==> config.mk <==
export PLATFORM = ihp-sg13g2
export DESIGN_NAME = guineveer_sram_arb
export DESIGN_NICKNAME = d
export VERILOG_FILES = /design/src/rtl/guineveer_sram_arb_pkg.sv /design/src/rtl/guineveer_sram_arb_fifo.sv /design/src/rtl/guineveer_sram_arb.sv
export SDC_FILE = /design/constraint.sdc
export NUM_CORES = 1
export LEC_CHECK = 0
export ABC_CLOCK_PERIOD_IN_PS = 2200
export BUFFER_PORTS_ARGS = -buffer_cell sg13g2_buf_4
export CORE_UTILIZATION = 42
export DETAILED_ROUTE_END_ITERATION = 12
export PLACE_DENSITY = 0.9
export SKIP_LAST_GASP = 1
export SYNTH_ARGS = -nofsm -noshare
export SYNTH_HDL_FRONTEND = slang
export SYNTH_SLANG_ARGS = --single-unit
==> constraint.sdc <==
create_clock -name clk_i -period 2.2 [get_ports clk_i]
set_input_delay 0.44 -clock clk_i [delete_from_list [all_inputs] [get_ports clk_i]]
set_output_delay 0.44 -clock clk_i [all_outputs]
set_load 0.01 [all_outputs]
==> src/rtl/guineveer_sram_arb_pkg.sv <==
// Shared types and width helpers for the SRAM arbiter and its response-index FIFO.
package guineveer_sram_arb_pkg;

    localparam int MAX_NUM_REQ = 8;
    localparam int REQ_IDX_W   = $clog2(MAX_NUM_REQ);

    typedef logic [REQ_IDX_W-1:0] req_idx_t;

    // Pointer width that stays legal for a depth of one.
    function automatic int clog2_min1(input int n);
        return (n > 1) ? $clog2(n) : 1;
    endfunction

endpackage

==> src/rtl/guineveer_sram_arb_fifo.sv <==
// In-order FIFO of requester indices for granted memory requests awaiting a response.
module guineveer_sram_arb_fifo
    import guineveer_sram_arb_pkg::*;
#(
    parameter int DEPTH = 4,
    parameter int WIDTH = 3
) (
    input  logic                         clk_i,
    input  logic                         rst_ni,
    input  logic                         push_i,
    input  logic [WIDTH-1:0]             data_i,
    input  logic                         pop_i,
    output logic [WIDTH-1:0]             data_o,
    output logic                         full_o,
    output logic                         empty_o,
    output logic [$clog2(DEPTH+1)-1:0]   count_o
);

    localparam int PTR_W = clog2_min1(DEPTH);
    localparam int CNT_W = $clog2(DEPTH+1);

    logic [WIDTH-1:0] mem_q [DEPTH];
    logic [PTR_W-1:0] wr_ptr_q, rd_ptr_q;
    logic [CNT_W-1:0] count_q;
    logic             do_push, do_pop;

    function automatic logic [PTR_W-1:0] next_ptr(input logic [PTR_W-1:0] p);
        return (p == PTR_W'(DEPTH-1)) ? '0 : p + PTR_W'(1);
    endfunction

    assign full_o  = (count_q == CNT_W'(DEPTH));
    assign empty_o = (count_q == '0);
    assign count_o = count_q;
    assign data_o  = mem_q[rd_ptr_q];
    assign do_push = push_i && !full_o;
    assign do_pop  = pop_i && !empty_o;

    always_ff @(posedge clk_i) begin
        if (do_push) begin
            mem_q[wr_ptr_q] <= data_i;
        end
    end

    always_ff @(posedge clk_i or negedge rst_ni) begin
        if (!rst_ni) begin
            wr_ptr_q <= '0;
            rd_ptr_q <= '0;
            count_q  <= '0;
        end else begin
            if (do_push) wr_ptr_q <= next_ptr(wr_ptr_q);
            if (do_pop)  rd_ptr_q <= next_ptr(rd_ptr_q);
            if (do_push && !do_pop) begin
                count_q <= count_q + CNT_W'(1);
            end else if (!do_push && do_pop) begin
                count_q <= count_q - CNT_W'(1);
            end
        end
    end

endmodule

==> src/rtl/guineveer_sram_arb.sv <==
// Round-robin arbiter funnelling several requesters onto one SRAM port, routing
// in-order responses back to the requester that issued each request.
module guineveer_sram_arb
    import guineveer_sram_arb_pkg::*;
#(
    parameter int NUM_REQ         = 2,
    parameter int ADDR_WIDTH      = 32,
    parameter int DATA_WIDTH      = 64,
    parameter int MAX_OUTSTANDING = 4
) (
    input  logic                                   clk_i,
    input  logic                                   rst_ni,
    input  logic [NUM_REQ-1:0]                     req_i,
    output logic [NUM_REQ-1:0]                     gnt_o,
    input  logic [NUM_REQ-1:0][ADDR_WIDTH-1:0]     addr_i,
    input  logic [NUM_REQ-1:0]                     we_i,
    input  logic [NUM_REQ-1:0][DATA_WIDTH/8-1:0]   strb_i,
    input  logic [NUM_REQ-1:0][DATA_WIDTH-1:0]     wdata_i,
    output logic [NUM_REQ-1:0]                     rvalid_o,
    output logic [DATA_WIDTH-1:0]                  rdata_o,
    output logic                                   mem_req_o,
    input  logic                                   mem_gnt_i,
    output logic [ADDR_WIDTH-1:0]                  mem_addr_o,
    output logic                                   mem_we_o,
    output logic [DATA_WIDTH/8-1:0]                mem_strb_o,
    output logic [DATA_WIDTH-1:0]                  mem_wdata_o,
    input  logic                                   mem_rvalid_i,
    input  logic [DATA_WIDTH-1:0]                  mem_rdata_i,
    output logic                                   busy_o,
    output logic                                   err_o
);

    localparam int CNT_W = $clog2(MAX_OUTSTANDING+1);

    req_idx_t         ptr_q, lock_idx_q, rr_sel, sel, head_idx, hi_sel, lo_sel;
    logic             lock_valid_q, err_q, hi_found;
    logic             handshake, pop, fifo_full, fifo_empty;
    logic [CNT_W-1:0] fifo_count;

    // Handshake: a transfer happens in any cycle where mem_req_o and mem_gnt_i are
    // both high; requesters hold req_i and payload until their gnt_o pulses.
    assign mem_req_o = rst_ni && (|req_i) && !fifo_full;
    assign handshake = mem_req_o && mem_gnt_i;
    assign pop       = mem_rvalid_i && !fifo_empty;
    assign busy_o    = rst_ni && ((fifo_count != '0) || (|req_i));
    assign err_o     = err_q;
    assign sel       = lock_valid_q ? lock_idx_q : rr_sel;

    // First active index at or above the pointer, else the lowest active index.
    always_comb begin
        hi_sel   = '0;
        lo_sel   = '0;
        hi_found = 1'b0;
        for (int i = NUM_REQ-1; i >= 0; i--) begin
            if (req_i[i]) begin
                lo_sel = req_idx_t'(i);
                if (req_idx_t'(i) >= ptr_q) begin
                    hi_sel   = req_idx_t'(i);
                    hi_found = 1'b1;
                end
            end
        end
        rr_sel = hi_found ? hi_sel : lo_sel;
    end

    always_comb begin
        mem_addr_o  = '0;
        mem_we_o    = 1'b0;
        mem_strb_o  = '0;
        mem_wdata_o = '0;
        gnt_o       = '0;
        rvalid_o    = '0;
        for (int i = 0; i < NUM_REQ; i++) begin
            if (mem_req_o && (sel == req_idx_t'(i))) begin
                mem_addr_o  = addr_i[i];
                mem_we_o    = we_i[i];
                mem_strb_o  = strb_i[i];
                mem_wdata_o = wdata_i[i];
            end
            gnt_o[i]    = handshake && (sel == req_idx_t'(i));
            rvalid_o[i] = pop && (head_idx == req_idx_t'(i));
        end
        rdata_o = pop ? mem_rdata_i : '0;
    end

    always_ff @(posedge clk_i or negedge rst_ni) begin
        if (!rst_ni) begin
            ptr_q        <= '0;
            lock_valid_q <= 1'b0;
            lock_idx_q   <= '0;
            err_q        <= 1'b0;
        end else begin
            err_q <= mem_rvalid_i && fifo_empty;
            if (handshake) begin
                ptr_q        <= (sel == req_idx_t'(NUM_REQ-1)) ? '0 : sel + req_idx_t'(1);
                lock_valid_q <= 1'b0;
            end else if (mem_req_o) begin
                // Memory stalled: freeze the winner so the request stays stable.
                lock_valid_q <= 1'b1;
                lock_idx_q   <= sel;
            end
        end
    end

    guineveer_sram_arb_fifo #(
        .DEPTH (MAX_OUTSTANDING),
        .WIDTH (REQ_IDX_W)
    ) u_idx_fifo (
        .clk_i   (clk_i),
        .rst_ni  (rst_ni),
        .push_i  (handshake),
        .data_i  (sel),
        .pop_i   (pop),
        .data_o  (head_idx),
        .full_o  (fifo_full),
        .empty_o (fifo_empty),
        .count_o (fifo_count)
    );

endmodule
==> results of run 1 <==
==> cell families after synthesis <==
| group | Yosys count | share of synthesized area (%) |
|---|---|---|
| compound gates | 226 | 30.6 |
| simple gates | 224 | 30.1 |
| buf+inv | 83 | 12.8 |
| flops | 27 | 19.6 |
| mux | 19 | 5.69 |
| xor+xnor | 5 | 1.07 |
| other cells | 1 | 0.107 |
==> worst min-delay path by stage <==
| stage | start | end | slack [ps] | cells past startpoint |
|---|---|---|---|---|
| after global routing | ptr_q[0]$_DFFE_PN0P_ | ptr_q[0]$_DFFE_PN0P_ | 340 | 2 |
| after global placement | ptr_q[0]$_DFFE_PN0P_ | ptr_q[0]$_DFFE_PN0P_ | 290 | 2 |
| after CTS | ptr_q[0]$_DFFE_PN0P_ | ptr_q[0]$_DFFE_PN0P_ | 310 | 2 |
| final | ptr_q[0]$_DFFE_PN0P_ | ptr_q[0]$_DFFE_PN0P_ | 310 | 2 |
| after floorplan | ptr_q[0]$_DFFE_PN0P_ | ptr_q[0]$_DFFE_PN0P_ | 270 | 2 |
| after detailed placement | ptr_q[0]$_DFFE_PN0P_ | ptr_q[0]$_DFFE_PN0P_ | 290 | 2 |
==> stage by stage <==
step | setup WS, ps | instance area [sq um]
after floorplan | 593 | 6830
final | 132 | 13700
after detailed placement | 83.1 | 13600
after global routing | 35.3 | 13700
after global placement | 110 | 13600
after CTS | 75.7 | 13600
==> critical path, cell delays in order, from the launching register on <==
cell      delay, ps
dfrbpq_1        220
buf_1           120
o21ai_1         220
buf_8           150
buf_1           170
buf_1           220
o21ai_1         120
a21oi_1         100
buf_4           120
==> synth_stat cells, drive strengths merged, types with 2 or more instances <==
master / count
nor3: 6
inv: 7
nor2b: 6
nor4: 3
nor2: 13
nand2: 6
nand2b: 7
o21ai: 109
dfrbpq: 27
xor2: 2
xnor2: 3
mux2: 17
a21oi: 112
a21o: 3
and2: 69
buf: 76
nand3b: 4
mux4: 2
nand3: 107
==> sequential cells by signal (all words and copies together), names as in the netlist <==
signal	count
err_o	1
lock_idx_q	3
lock_valid_q	1
ptr_q	3
u_idx_fifo.count_o	3
u_idx_fifo.mem_q	12
u_idx_fifo.rd_ptr_q	2
u_idx_fifo.wr_ptr_q	2
==> power groups by stage <==
stage	Combinational [mW]	Clock (mW)	Sequential, mW
finish	2.23	0.192	0.879
CTS	2.21	0.193	0.878
detailed placement	2.20	0	0.888
global placement	2.12	0	0.883
global route	2.38	0.210	0.889
floorplan	1.11	0	0.858
==> per-layer routing <==
layer	share of wire (%)	global-route usage, %
Metal5	0.12	0
Metal4	6.2	0.886
Metal3	44	27.3
Metal2	50	44.7
==> area by class of cell <==
class,count,area [sq um]
flip-flops and latches,27,1320
tie cells,12,87.1
clock buffers,5,72.6
multi-input cells,474,4570
fillers,606,2090
repair buffers,570,7560
clock inverters,1,5.44
inverters,7,38.1
==> summary.md, run 1 <==
| Metric | Value |
|---|---|
| CTS tree | done |
| Antenna viol nets, final | 0 |
| Detail Placement HPWL | 32700 um |
| R2R depth | 7 |
| Flop pwr share | 26.6% |
| Metal4 wire len | 2240 um |
| Crit path time final | 2070 ps |
| Worst R2R Start | u_idx_fifo.count_o[2]$_DFFE_PN0P_ |
| Flop-to-flop setup slack | 850 ps |
| Io pins | 456 |
| Nets | 1377 |
| Initial core utilization | 42.9% |
| Relative slew slack | 86.8% |
| Critical path required time | 1760 ps |
| Mean Syn Cell Area | 11.5 sq um |
| CP max FO | 8 |
| Final hold viol count | 0 |
| Switching power | 1.24 mW |
| Switching Share | 37.6% |
| Worst-Skew Late Latency | 200 ps |
| Post-CTS Setup Inserts | 0 |
| Run status | finished clean |
| RR Endpoint | u_idx_fifo.rd_ptr_q[1]$_DFFE_PN0P_ |
| RePlAce Congestion | 0.742 |
| Post_cts resized | 0 |
| Ys flop type | dfrbpq_1 |
| Inst Count DP | 1090 |
| Most common cell after layout, fill and taps aside | buf_4 |
| Drt via density | 5.99 |
| Fin util | 86.7% |
| Setup-failing EPs final | 0 |
| Unrepaired setup endpoints after global routing | false |
| Port-buffer cells | 455 |
| Number of global-route vias before repair | 6333 |
| MaxCap Viol Count | 0 |
| Fraction of layout cells with a size suffix above 1 | 44.4% |
| Leak | 295 nW |
| Detailed-router iteration count before antenna repair | 5 |
| Layout Cells excl Fill | 1096 |
| Least-Margin Pin Slew | 330 ps |
| Setup crit end | mem_wdata_o[46] |
| Setup tns final | 0 ps |
| Area share of the largest cell type after synthesis | 19.6% |
| PnR Total Power | 3.30 mW |
| Warnings, synthesis | 1 |
| Pint | 2.06 mW |
| Clk pwr share | 5.8% |
| Hold WC Path Type | reg2reg |
| Max Clk Rate | 0.483 GHz |
| Clock slew at reported path FFs | 50 ps |
| Fin crit share | 94.0% |
| Leading area contributor after synthesis | dfrbpq_1 |
| Core ar. | 15700 sq um |
| Die Height | 162 um |
| Most frequent cells in the layout | 467 x buf_4, 111 x a21oi_1, 109 x o21ai_1 |
| Number of diodes | 0 |
| Sequential cell area fraction in the yosys report | 19.6% |
| Max-fanout violation count | 0 |
| CP Launch Type | flop |
| Logic gate share of total power | 67.5% |
| First-pass GRT wire length | 51300 um |
| Worst vdd ir | 5.22 mV |
| Clock skew | 1.62 ps |
| CTS Buf Count | 5 |
| Post-synthesis cell type count | 30 |
| Average wire per standard cell | 32.9 um |
| Clk sink count | 27 |
| Pin count of the biggest net entering global routing | 9 |
| Root buffer cell | buf_4 |
| #FFs+latches synth | 27 |
| Initial antenna violation count | 0 |
| Longest Clk Path Bufs | 2 |
| WL Metal2 | 18000 um |
| CTS Hold Bufs | 0 |
| Tap cell count | 0 |
| Mapped Area | 6760 sq um |
| Synth Instances | 585 |
| Metal3 WL | 15700 um |
| Critical Setup Path Class | reg2out |
| Pins Over Slew Limit | 0 |
| Row cnt | 33 |
| Worst Setup SP | lock_valid_q$_DFFE_PN0P_ |
| Pwr dens | 242 nW/um^2 |
| Crit path capture type | output port |
| Crit path DAT | 1630 ps |
| Gr ovfl total | 0 |
| Final WL | 36000 um |
| Clock H-tree levels | 2 |
| P&R area growth vs syn | 102% |
| Die width | 162 um |
| Drc violations | 0 |
| 1st-iter DRT viols | 479 |
| DR vias | 6567 |
| Synth top area cells | dfrbpq_1 20%, a21oi_1 15%, o21ai_1 15% |
| GRT Total Usage | 17.7% |
| Die ar. | 26200 sq um |
| Worst hold margin | 314 ps |
Power figures use the tool's default switching activity.
==> run 2, diff against run 1 <==
--- a/config.mk
+++ b/config.mk
@@ -9,7 +9,7 @@
 export BUFFER_PORTS_ARGS = -buffer_cell sg13g2_buf_4
 export CORE_UTILIZATION = 42
 export DETAILED_ROUTE_END_ITERATION = 12
-export PLACE_DENSITY = 0.9
+export PLACE_DENSITY = 0.89
 export SKIP_LAST_GASP = 1
 export SYNTH_ARGS = -nofsm -noshare
 export SYNTH_HDL_FRONTEND = slang
==> run 2 against run 1 <==
Clock skew is 1.5 ps higher; sequential share of layout area is 0.058 points higher; utilization is 0.52 points lower; hold slack better by 5.1 ps; count of clock-buffer cells in the layout stayed put; worst setup slack worse by 11 ps; sequential power hardly changed; critical path depth is 3 higher; power hardly changed; flip-flop and latch count stayed put; final cell count is 0.18% lower; first-iteration DRC count is 12% higher; largest cell class unchanged.
==> summary.md, run 2 (synthesis gave the netlist of run 1 again) <==
| Metric | Value |
|---|---|
| Tap cell count | 0 (unchanged) |
| Max Clk Rate | 0.481 GHz (was 0.483 GHz) |
| Row cnt | 33 (unchanged) |
| Crit path DAT | 1640 ps (was 1630 ps) |
| Worst vdd ir | 10.0 mV (was 5.22 mV) |
| Initial antenna violation count | 0 (unchanged) |
| Fin util | 86.2% (was 86.7%) |
| Number of diodes | 0 (unchanged) |
| GRT Total Usage | 17.7% (about the same) |
| Pin count of the biggest net entering global routing | 10 (was 9) |
| Crit path capture type | output port (unchanged) |
| Hold path start | ptr_q[0]$_DFFE_PN0P_ (unchanged) |
| Fin crit share | 94.5% (was 94.0%) |
| Worst-Skew Late Latency | 200 ps (about the same) |
| Final hold viol count | 0 (unchanged) |
| Unrepaired setup endpoints after global routing | false (unchanged) |
| CTS Hold Bufs | 0 (unchanged) |
| Detailed-router iteration count before antenna repair | 4 (was 5) |
| Leak | 298 nW (was 295 nW) |
| Hold WC Path Type | reg2reg (unchanged) |
| Root buffer cell | buf_4 (unchanged) |
| Clk sink count | 27 (unchanged) |
| Drt via density | 5.97 (was 5.99) |
| Global-route Metal4 utilization | 0.660% (was 0.886%) |
| Drc violations | 0 (unchanged) |
| Worst Setup SP | req_i[0] (was lock_valid_q$_DFFE_PN0P_) |
| Clock slew at reported path FFs | 50 ps (about the same) |
| Average wire per standard cell | 33.0 um (was 32.9 um) |
| DR vias | 6531 (was 6567) |
| 1st-iter DRT viols | 536 (was 479) |
| Port-buffer cells | 455 (unchanged) |
| RePlAce Congestion | 0.766 (was 0.742) |
| Antenna viol nets, final | 0 (unchanged) |
| Critical Setup Path Class | in2out (was reg2out) |
| Clock skew | 3.10 ps (was 1.62 ps) |
| Setup tns final | 0 ps (unchanged) |
| Max-fanout violation count | 0 (unchanged) |
| Placed Area | 13500 sq um (was 13600 sq um) |
| Most common cell after layout, fill and taps aside | buf_4 (unchanged) |
| Longest Clk Path Bufs | 2 (unchanged) |
| Fraction of layout cells with a size suffix above 1 | 44.1% (was 44.4%) |
| Grt Metal3 use | 27.5% (was 27.3%) |
| CP max FO | 8 (unchanged) |
| Crit path time final | 2080 ps (was 2070 ps) |
| MaxCap Viol Count | 0 (unchanged) |
| Gr ovfl total | 0 (unchanged) |
| Metal2 Track Usage GR | 44.6% (was 44.7%) |
| CTS Buf Count | 5 (unchanged) |
| Io pins | 456 (unchanged) |
| Relative slew slack | 84.1% (was 86.8%) |
| First-pass GRT wire length | 50900 um (was 51300 um) |
| Biggest register | u_idx_fifo.mem_q (unchanged) |
| Clock H-tree levels | 2 (unchanged) |
| Setup-failing EPs final | 0 (unchanged) |
| Initial core utilization | 42.9% (unchanged) |
| Core ar. | 15700 sq um (unchanged) |
| Grt peak-use layer | Metal2 (unchanged) |
| Final WL | 36100 um (was 36000 um) |
| Critical path required time | 1760 ps (about the same) |
| Pins Over Slew Limit | 0 (unchanged) |
| Least-Margin Pin Slew | 400 ps (was 330 ps) |
| P&R area growth vs syn | 101% (was 102%) |
| Setup WS post-layout | 120 ps (was 132 ps) |
| Nets | 1375 (was 1377) |
| Detail Placement HPWL | 32600 um (was 32700 um) |
| Max reg flops | 12 (unchanged) |
| Most frequent cells in the layout | 460 x buf_4, 112 x a21oi_1, 109 x o21ai_1 (was 467 x buf_4, 111 x a21oi_1, 109 x o21ai_1) |
| Die Height | 162 um (unchanged) |
| Run status | finished clean (unchanged) |
| Fin area | 13600 sq um (was 13700 sq um) |
| Die ar. | 26200 sq um (unchanged) |
| CP Launch Type | primary input (was flop) |
| CTS tree | done (unchanged) |
| Worst R2R Start | u_idx_fifo.count_o[1]$_DFFE_PN0P_ (was u_idx_fifo.count_o[2]$_DFFE_PN0P_) |
| Pwr dens | 243 nW/um^2 (was 242 nW/um^2) |
| Number of global-route vias before repair | 6215 (was 6333) |
| Pre-CTS setup slack | 97.3 ps (was 83.1 ps) |
| Die width | 162 um (unchanged) |
run 2: repair_timing:
action | in CTS | in global routing
gates resized for setup | 0 | 2
setup buffers | 0 | 0
hold endpoints to repair | 0 | 0
setup endpoints to repair | 0 | 9
run 2: metal layers:
layer	vias up	wire [um]
Metal1	3098	-
Metal2	3079	18200
Metal3	339	16000
Metal4	15	1830
Metal5	-	60
run 2: final timing paths:
check	endpoint	slack, ps	depth (start not counted)
worst max register to register	u_idx_fifo.mem_q[1][2]$_DFFE_PP_	830	4
min in group asynchronous	ptr_q[2]$_DFFE_PN0P_	680	2
worst min register to register	ptr_q[0]$_DFFE_PN0P_	320	2
worst min-delay path	ptr_q[0]$_DFFE_PN0P_	320	2
max in group asynchronous	lock_valid_q$_DFFE_PN0P_	1240	3
worst max-delay path	mem_wdata_o[62]	120	11
run 2: per-stage QoR:
step           hold slack (ps)  std cells  power (mW)
2_1_floorplan              265        596        1.97
5_1_grt                    334       1094        3.48
6_report                   319       1094        3.30
3_3_place_gp               279       1087        3.00
4_1_cts                    314       1093        3.28
3_5_place_dp               298       1087        3.08
run 2: layout make-up:
type / instances / area [sq um]
Sequential cell: 27 / 1320
Timing Repair Buffer: 568 / 7490
Clock buffer: 5 / 72.6
Inverter: 7 / 38.1
Multi-Input combinational cell: 474 / 4560
Fill cell: 607 / 2170
Clock inverter: 1 / 5.44
Tie cell: 12 / 87.1
run 2: power by group:
part | internal, mW | switching (mW) | total [mW]
Sequential | 0.806 | 0.0751 | 0.881
Combinational | 1.17 | 1.07 | 2.24
Clock | 0.0855 | 0.102 | 0.187
run 2: critical path, cell delays in order:
cell and delay [ps]:
buf_4 70, o21ai_1 110, a21o_1 170, inv_1 60
nand2b_1 90, buf_8 100, buf_2 130, buf_1 100
buf_1 140, a21oi_1 110, buf_4 120
==> run 3, diff against run 2 <==
--- a/config.mk
+++ b/config.mk
@@ -10,6 +10,7 @@
 export CORE_UTILIZATION = 42
 export DETAILED_ROUTE_END_ITERATION = 12
 export PLACE_DENSITY = 0.89
+export REMOVE_ABC_BUFFERS = 1
 export SKIP_LAST_GASP = 1
 export SYNTH_ARGS = -nofsm -noshare
 export SYNTH_HDL_FRONTEND = slang
==> run 3 against run 2 <==
Via count increased by 5.5%; critical path type is now reg2out; wire length is 8.6% higher; fmax decreased by 1.4%; register-to-register slack improved by 60 ps.
==> summary.md, run 3 (synthesis gave the netlist of run 1 again) <==
| Metric | Value |
|---|---|
| Drc violations | 0 (unchanged) |
| Fin crit share | 95.8% (was 94.5%) |
| Antenna viol nets, final | 0 (unchanged) |
| Least-Margin Pin Slew | 442 ps (was 400 ps) |
| Pins Over Slew Limit | 0 (unchanged) |
| Hold path start | ptr_q[0]$_DFFE_PN0P_ (unchanged) |
| CP max FO | 8 (unchanged) |
| Detailed-router iteration count before antenna repair | 4 (unchanged) |
| Crit path time final | 2110 ps (was 2080 ps) |
| Top Family by Delay on Critical Path | buffers and inverters (unchanged) |
| Most frequent cells in the layout | 460 x buf_4, 112 x a21oi_1, 109 x o21ai_1 (unchanged) |
| Worst vdd ir | 3.11 mV (was 10.0 mV) |
| RePlAce Congestion | 0.616 (was 0.766) |
| P&R area growth vs syn | 106% (was 101%) |
| Relative slew slack | 82.4% (was 84.1%) |
| CTS Buf Count | 5 (unchanged) |
| First-pass GRT wire length | 54200 um (was 50900 um) |
| Row cnt | 33 (unchanged) |
| Logic gate share of total power | 69.3% (was 67.7%) |
| R2R depth | 4 (unchanged) |
| Flop-to-flop setup slack | 890 ps (was 830 ps) |
| Clock slew at reported path FFs | 50 ps (about the same) |
| Crit path capture type | output port (unchanged) |
| 1st-iter DRT viols | 699 (was 536) |
| Setup-failing EPs final | 0 (unchanged) |
| Max-fanout violation count | 0 (unchanged) |
| Average wire per standard cell | 35.2 um (was 33.0 um) |
| Crit path buf inv count | 5 (was 7) |
| Critical Path, Cell by Cell | buf_1 -> nand2b_1 -> a21o_1 -> buf_8 -> buf_2 -> buf_2 -> nand3_1 -> a21oi_1 -> buf_4 (was buf_4 -> o21ai_1 -> a21o_1 -> inv_1 -> nand2b_1 -> buf_8 -> buf_2 -> buf_1 -> buf_1 -> a21oi_1 -> buf_4) |
| CP dominant cell by count | buf_2 |
| Leak | 289 nW (was 298 nW) |
| Most common cell after layout, fill and taps aside | buf_4 (unchanged) |
| Number of global-route vias before repair | 6339 (was 6215) |
| Number of diodes | 0 (unchanged) |
| Hold Crit Depth | 2 (unchanged) |
| Pint | 2.18 mW (was 2.06 mW) |
| Drt via density | 6.19 (was 5.97) |
| Max Clk Rate | 0.474 GHz (was 0.481 GHz) |
| Flop pwr share | 25.2% (was 26.7%) |
| Clk sink count | 27 (unchanged) |
| Tap cell count | 0 (unchanged) |
| Hold WC Path Type | reg2reg (unchanged) |
| Core ar. | 15700 sq um (unchanged) |
| MaxCap Viol Count | 0 (unchanged) |
| Clock H-tree levels | 2 (unchanged) |
| Initial core utilization | 42.9% (unchanged) |
| Root buffer cell | buf_4 (unchanged) |
| Clock skew | 3.08 ps (was 3.10 ps) |
| Clk pwr share | 5.5% (was 5.7%) |
| Gr ovfl total | 0 (unchanged) |
| Longest Clk Path Bufs | 2 (unchanged) |
| Final hold viol count | 0 (unchanged) |
| CTS tree | done (unchanged) |
| Layout Cells excl Fill | 1114 (was 1094) |
| Critical Setup Path Class | reg2out (was in2out) |
| Worst R2R Start | u_idx_fifo.count_o[1]$_DFFE_PN0P_ (unchanged) |
| Unrepaired setup endpoints after global routing | false (unchanged) |
| Switching Share | 37.7% (about the same) |
| Max reg flops | 12 (unchanged) |
| Initial antenna violation count | 0 (unchanged) |
| Inst Count DP | 1108 (was 1087) |
| Run status | finished clean (unchanged) |
| RR Endpoint | u_idx_fifo.mem_q[3][0]$_DFFE_PP_ (was u_idx_fifo.mem_q[1][2]$_DFFE_PP_) |
| Pwr dens | 251 nW/um^2 (was 243 nW/um^2) |
| Switching power | 1.32 mW (was 1.25 mW) |
| Detail Placement HPWL | 35700 um (was 32600 um) |
| Worst hold margin | 301 ps (was 319 ps) |
| Io pins | 456 (unchanged) |
| CP Launch Type | flop (was primary input) |
| Die Height | 162 um (unchanged) |
| Crit path DAT | 1670 ps (was 1640 ps) |
| Die ar. | 26200 sq um (unchanged) |
| Critical path's largest stage delay | 250 ps (was 170 ps) |
| Critical Path Slowest Stage Cell | dfrbpq_1 (was a21o_1) |
| Port-buffer cells | 455 (unchanged) |
| Pin count of the biggest net entering global routing | 9 (was 10) |
| Hold EP | ptr_q[0]$_DFFE_PN0P_ (unchanged) |
| Critical path required time | 1760 ps (about the same) |
| Setup tns final | 0 ps (unchanged) |
| Worst-Skew Late Latency | 200 ps (about the same) |
| Nets | 1395 (was 1375) |
| DR vias | 6893 (was 6531) |
| Fraction of layout cells with a size suffix above 1 | 44.3% (was 44.1%) |
| CTS Hold Bufs | 0 (unchanged) |
| Biggest register | u_idx_fifo.mem_q (unchanged) |
| Die width | 162 um (unchanged) |
| Fin util | 88.6% (was 86.2%) |
| GRT Total Usage | 19.1% (was 17.7%) |
| PnR Total Power | 3.50 mW (was 3.30 mW) |
| Post-CTS Setup Inserts | 0 (unchanged) |
| Final WL | 39200 um (was 36100 um) |
## run 3: cell types whose count changed in the layout (fill, tap and decap cells not counted)
cell,before,now
buf_2,19,15
mux2_1,17,16
mux2_2,0,1
buf_8,2,16
buf_1,92,102
## run 3: power by group through the flow
stage	Sequential, mW	Combinational, mW	Clock (mW)
after floorplan	0.874	1.09	0
after global placement	0.883	2.29	0
after detailed placement	0.891	2.38	0
after CTS	0.883	2.39	0.193
after global routing	0.895	2.56	0.210
final	0.882	2.43	0.192
## run 3: worst min-delay path: stages, from the launching register on
cell      delay (ps)
dfrbpq_1         190
nand2b_1          40
o21ai_1           40
## run 3: layout make-up
cell class	count	area, sq um
clock buffer	5	72.6
inverter	7	38.1
sequential	27	1320
multi-input combinational	474	4560
tie	12	87.1
timing repair buffer	588	7860
fill	568	1800
clock inverter	1	5.44
## run 3: how the worst max path moves through the flow
stage,depth (start not counted),slack (ps),end,startpoint
floorplan,3,-1970,gnt_o[0],req_i[1]
global placement,9,180,mem_addr_o[9],req_i[0]
detailed placement,9,140,mem_wdata_o[26],req_i[0]
CTS,9,50,mem_addr_o[21],lock_valid_q$_DFFE_PN0P_
global route,10,6,mem_wdata_o[47],lock_valid_q$_DFFE_PN0P_
finish,9,90,mem_addr_o[21],lock_valid_q$_DFFE_PN0P_
## run 3: layer usage
layer   wire (um)  vias to the layer above  global-route usage (%)
Metal4       3030                       12                    1.37
Metal5        211                        -                   0.203
Metal3      16100                      441                    27.5
Metal1          -                     3142                       -
Metal2      19900                     3298                    50.2
## run 3: timing repair
| action | 4_1_cts | 5_1_grt |
|---|---|---|
| gates resized for setup | 0 | 3 |
| endpoints found under the hold margin | 0 | 0 |
| endpoints found under the setup margin | 0 | 26 |
## run 3: through the flow
step / area (sq um) / worst slack (ps)
floorplan: 6010 / -1970
global placement: 13800 / 184
detailed placement: 13900 / 142
CTS: 13900 / 51.9
global route: 13900 / 6.45
finish: 13900 / 91.4
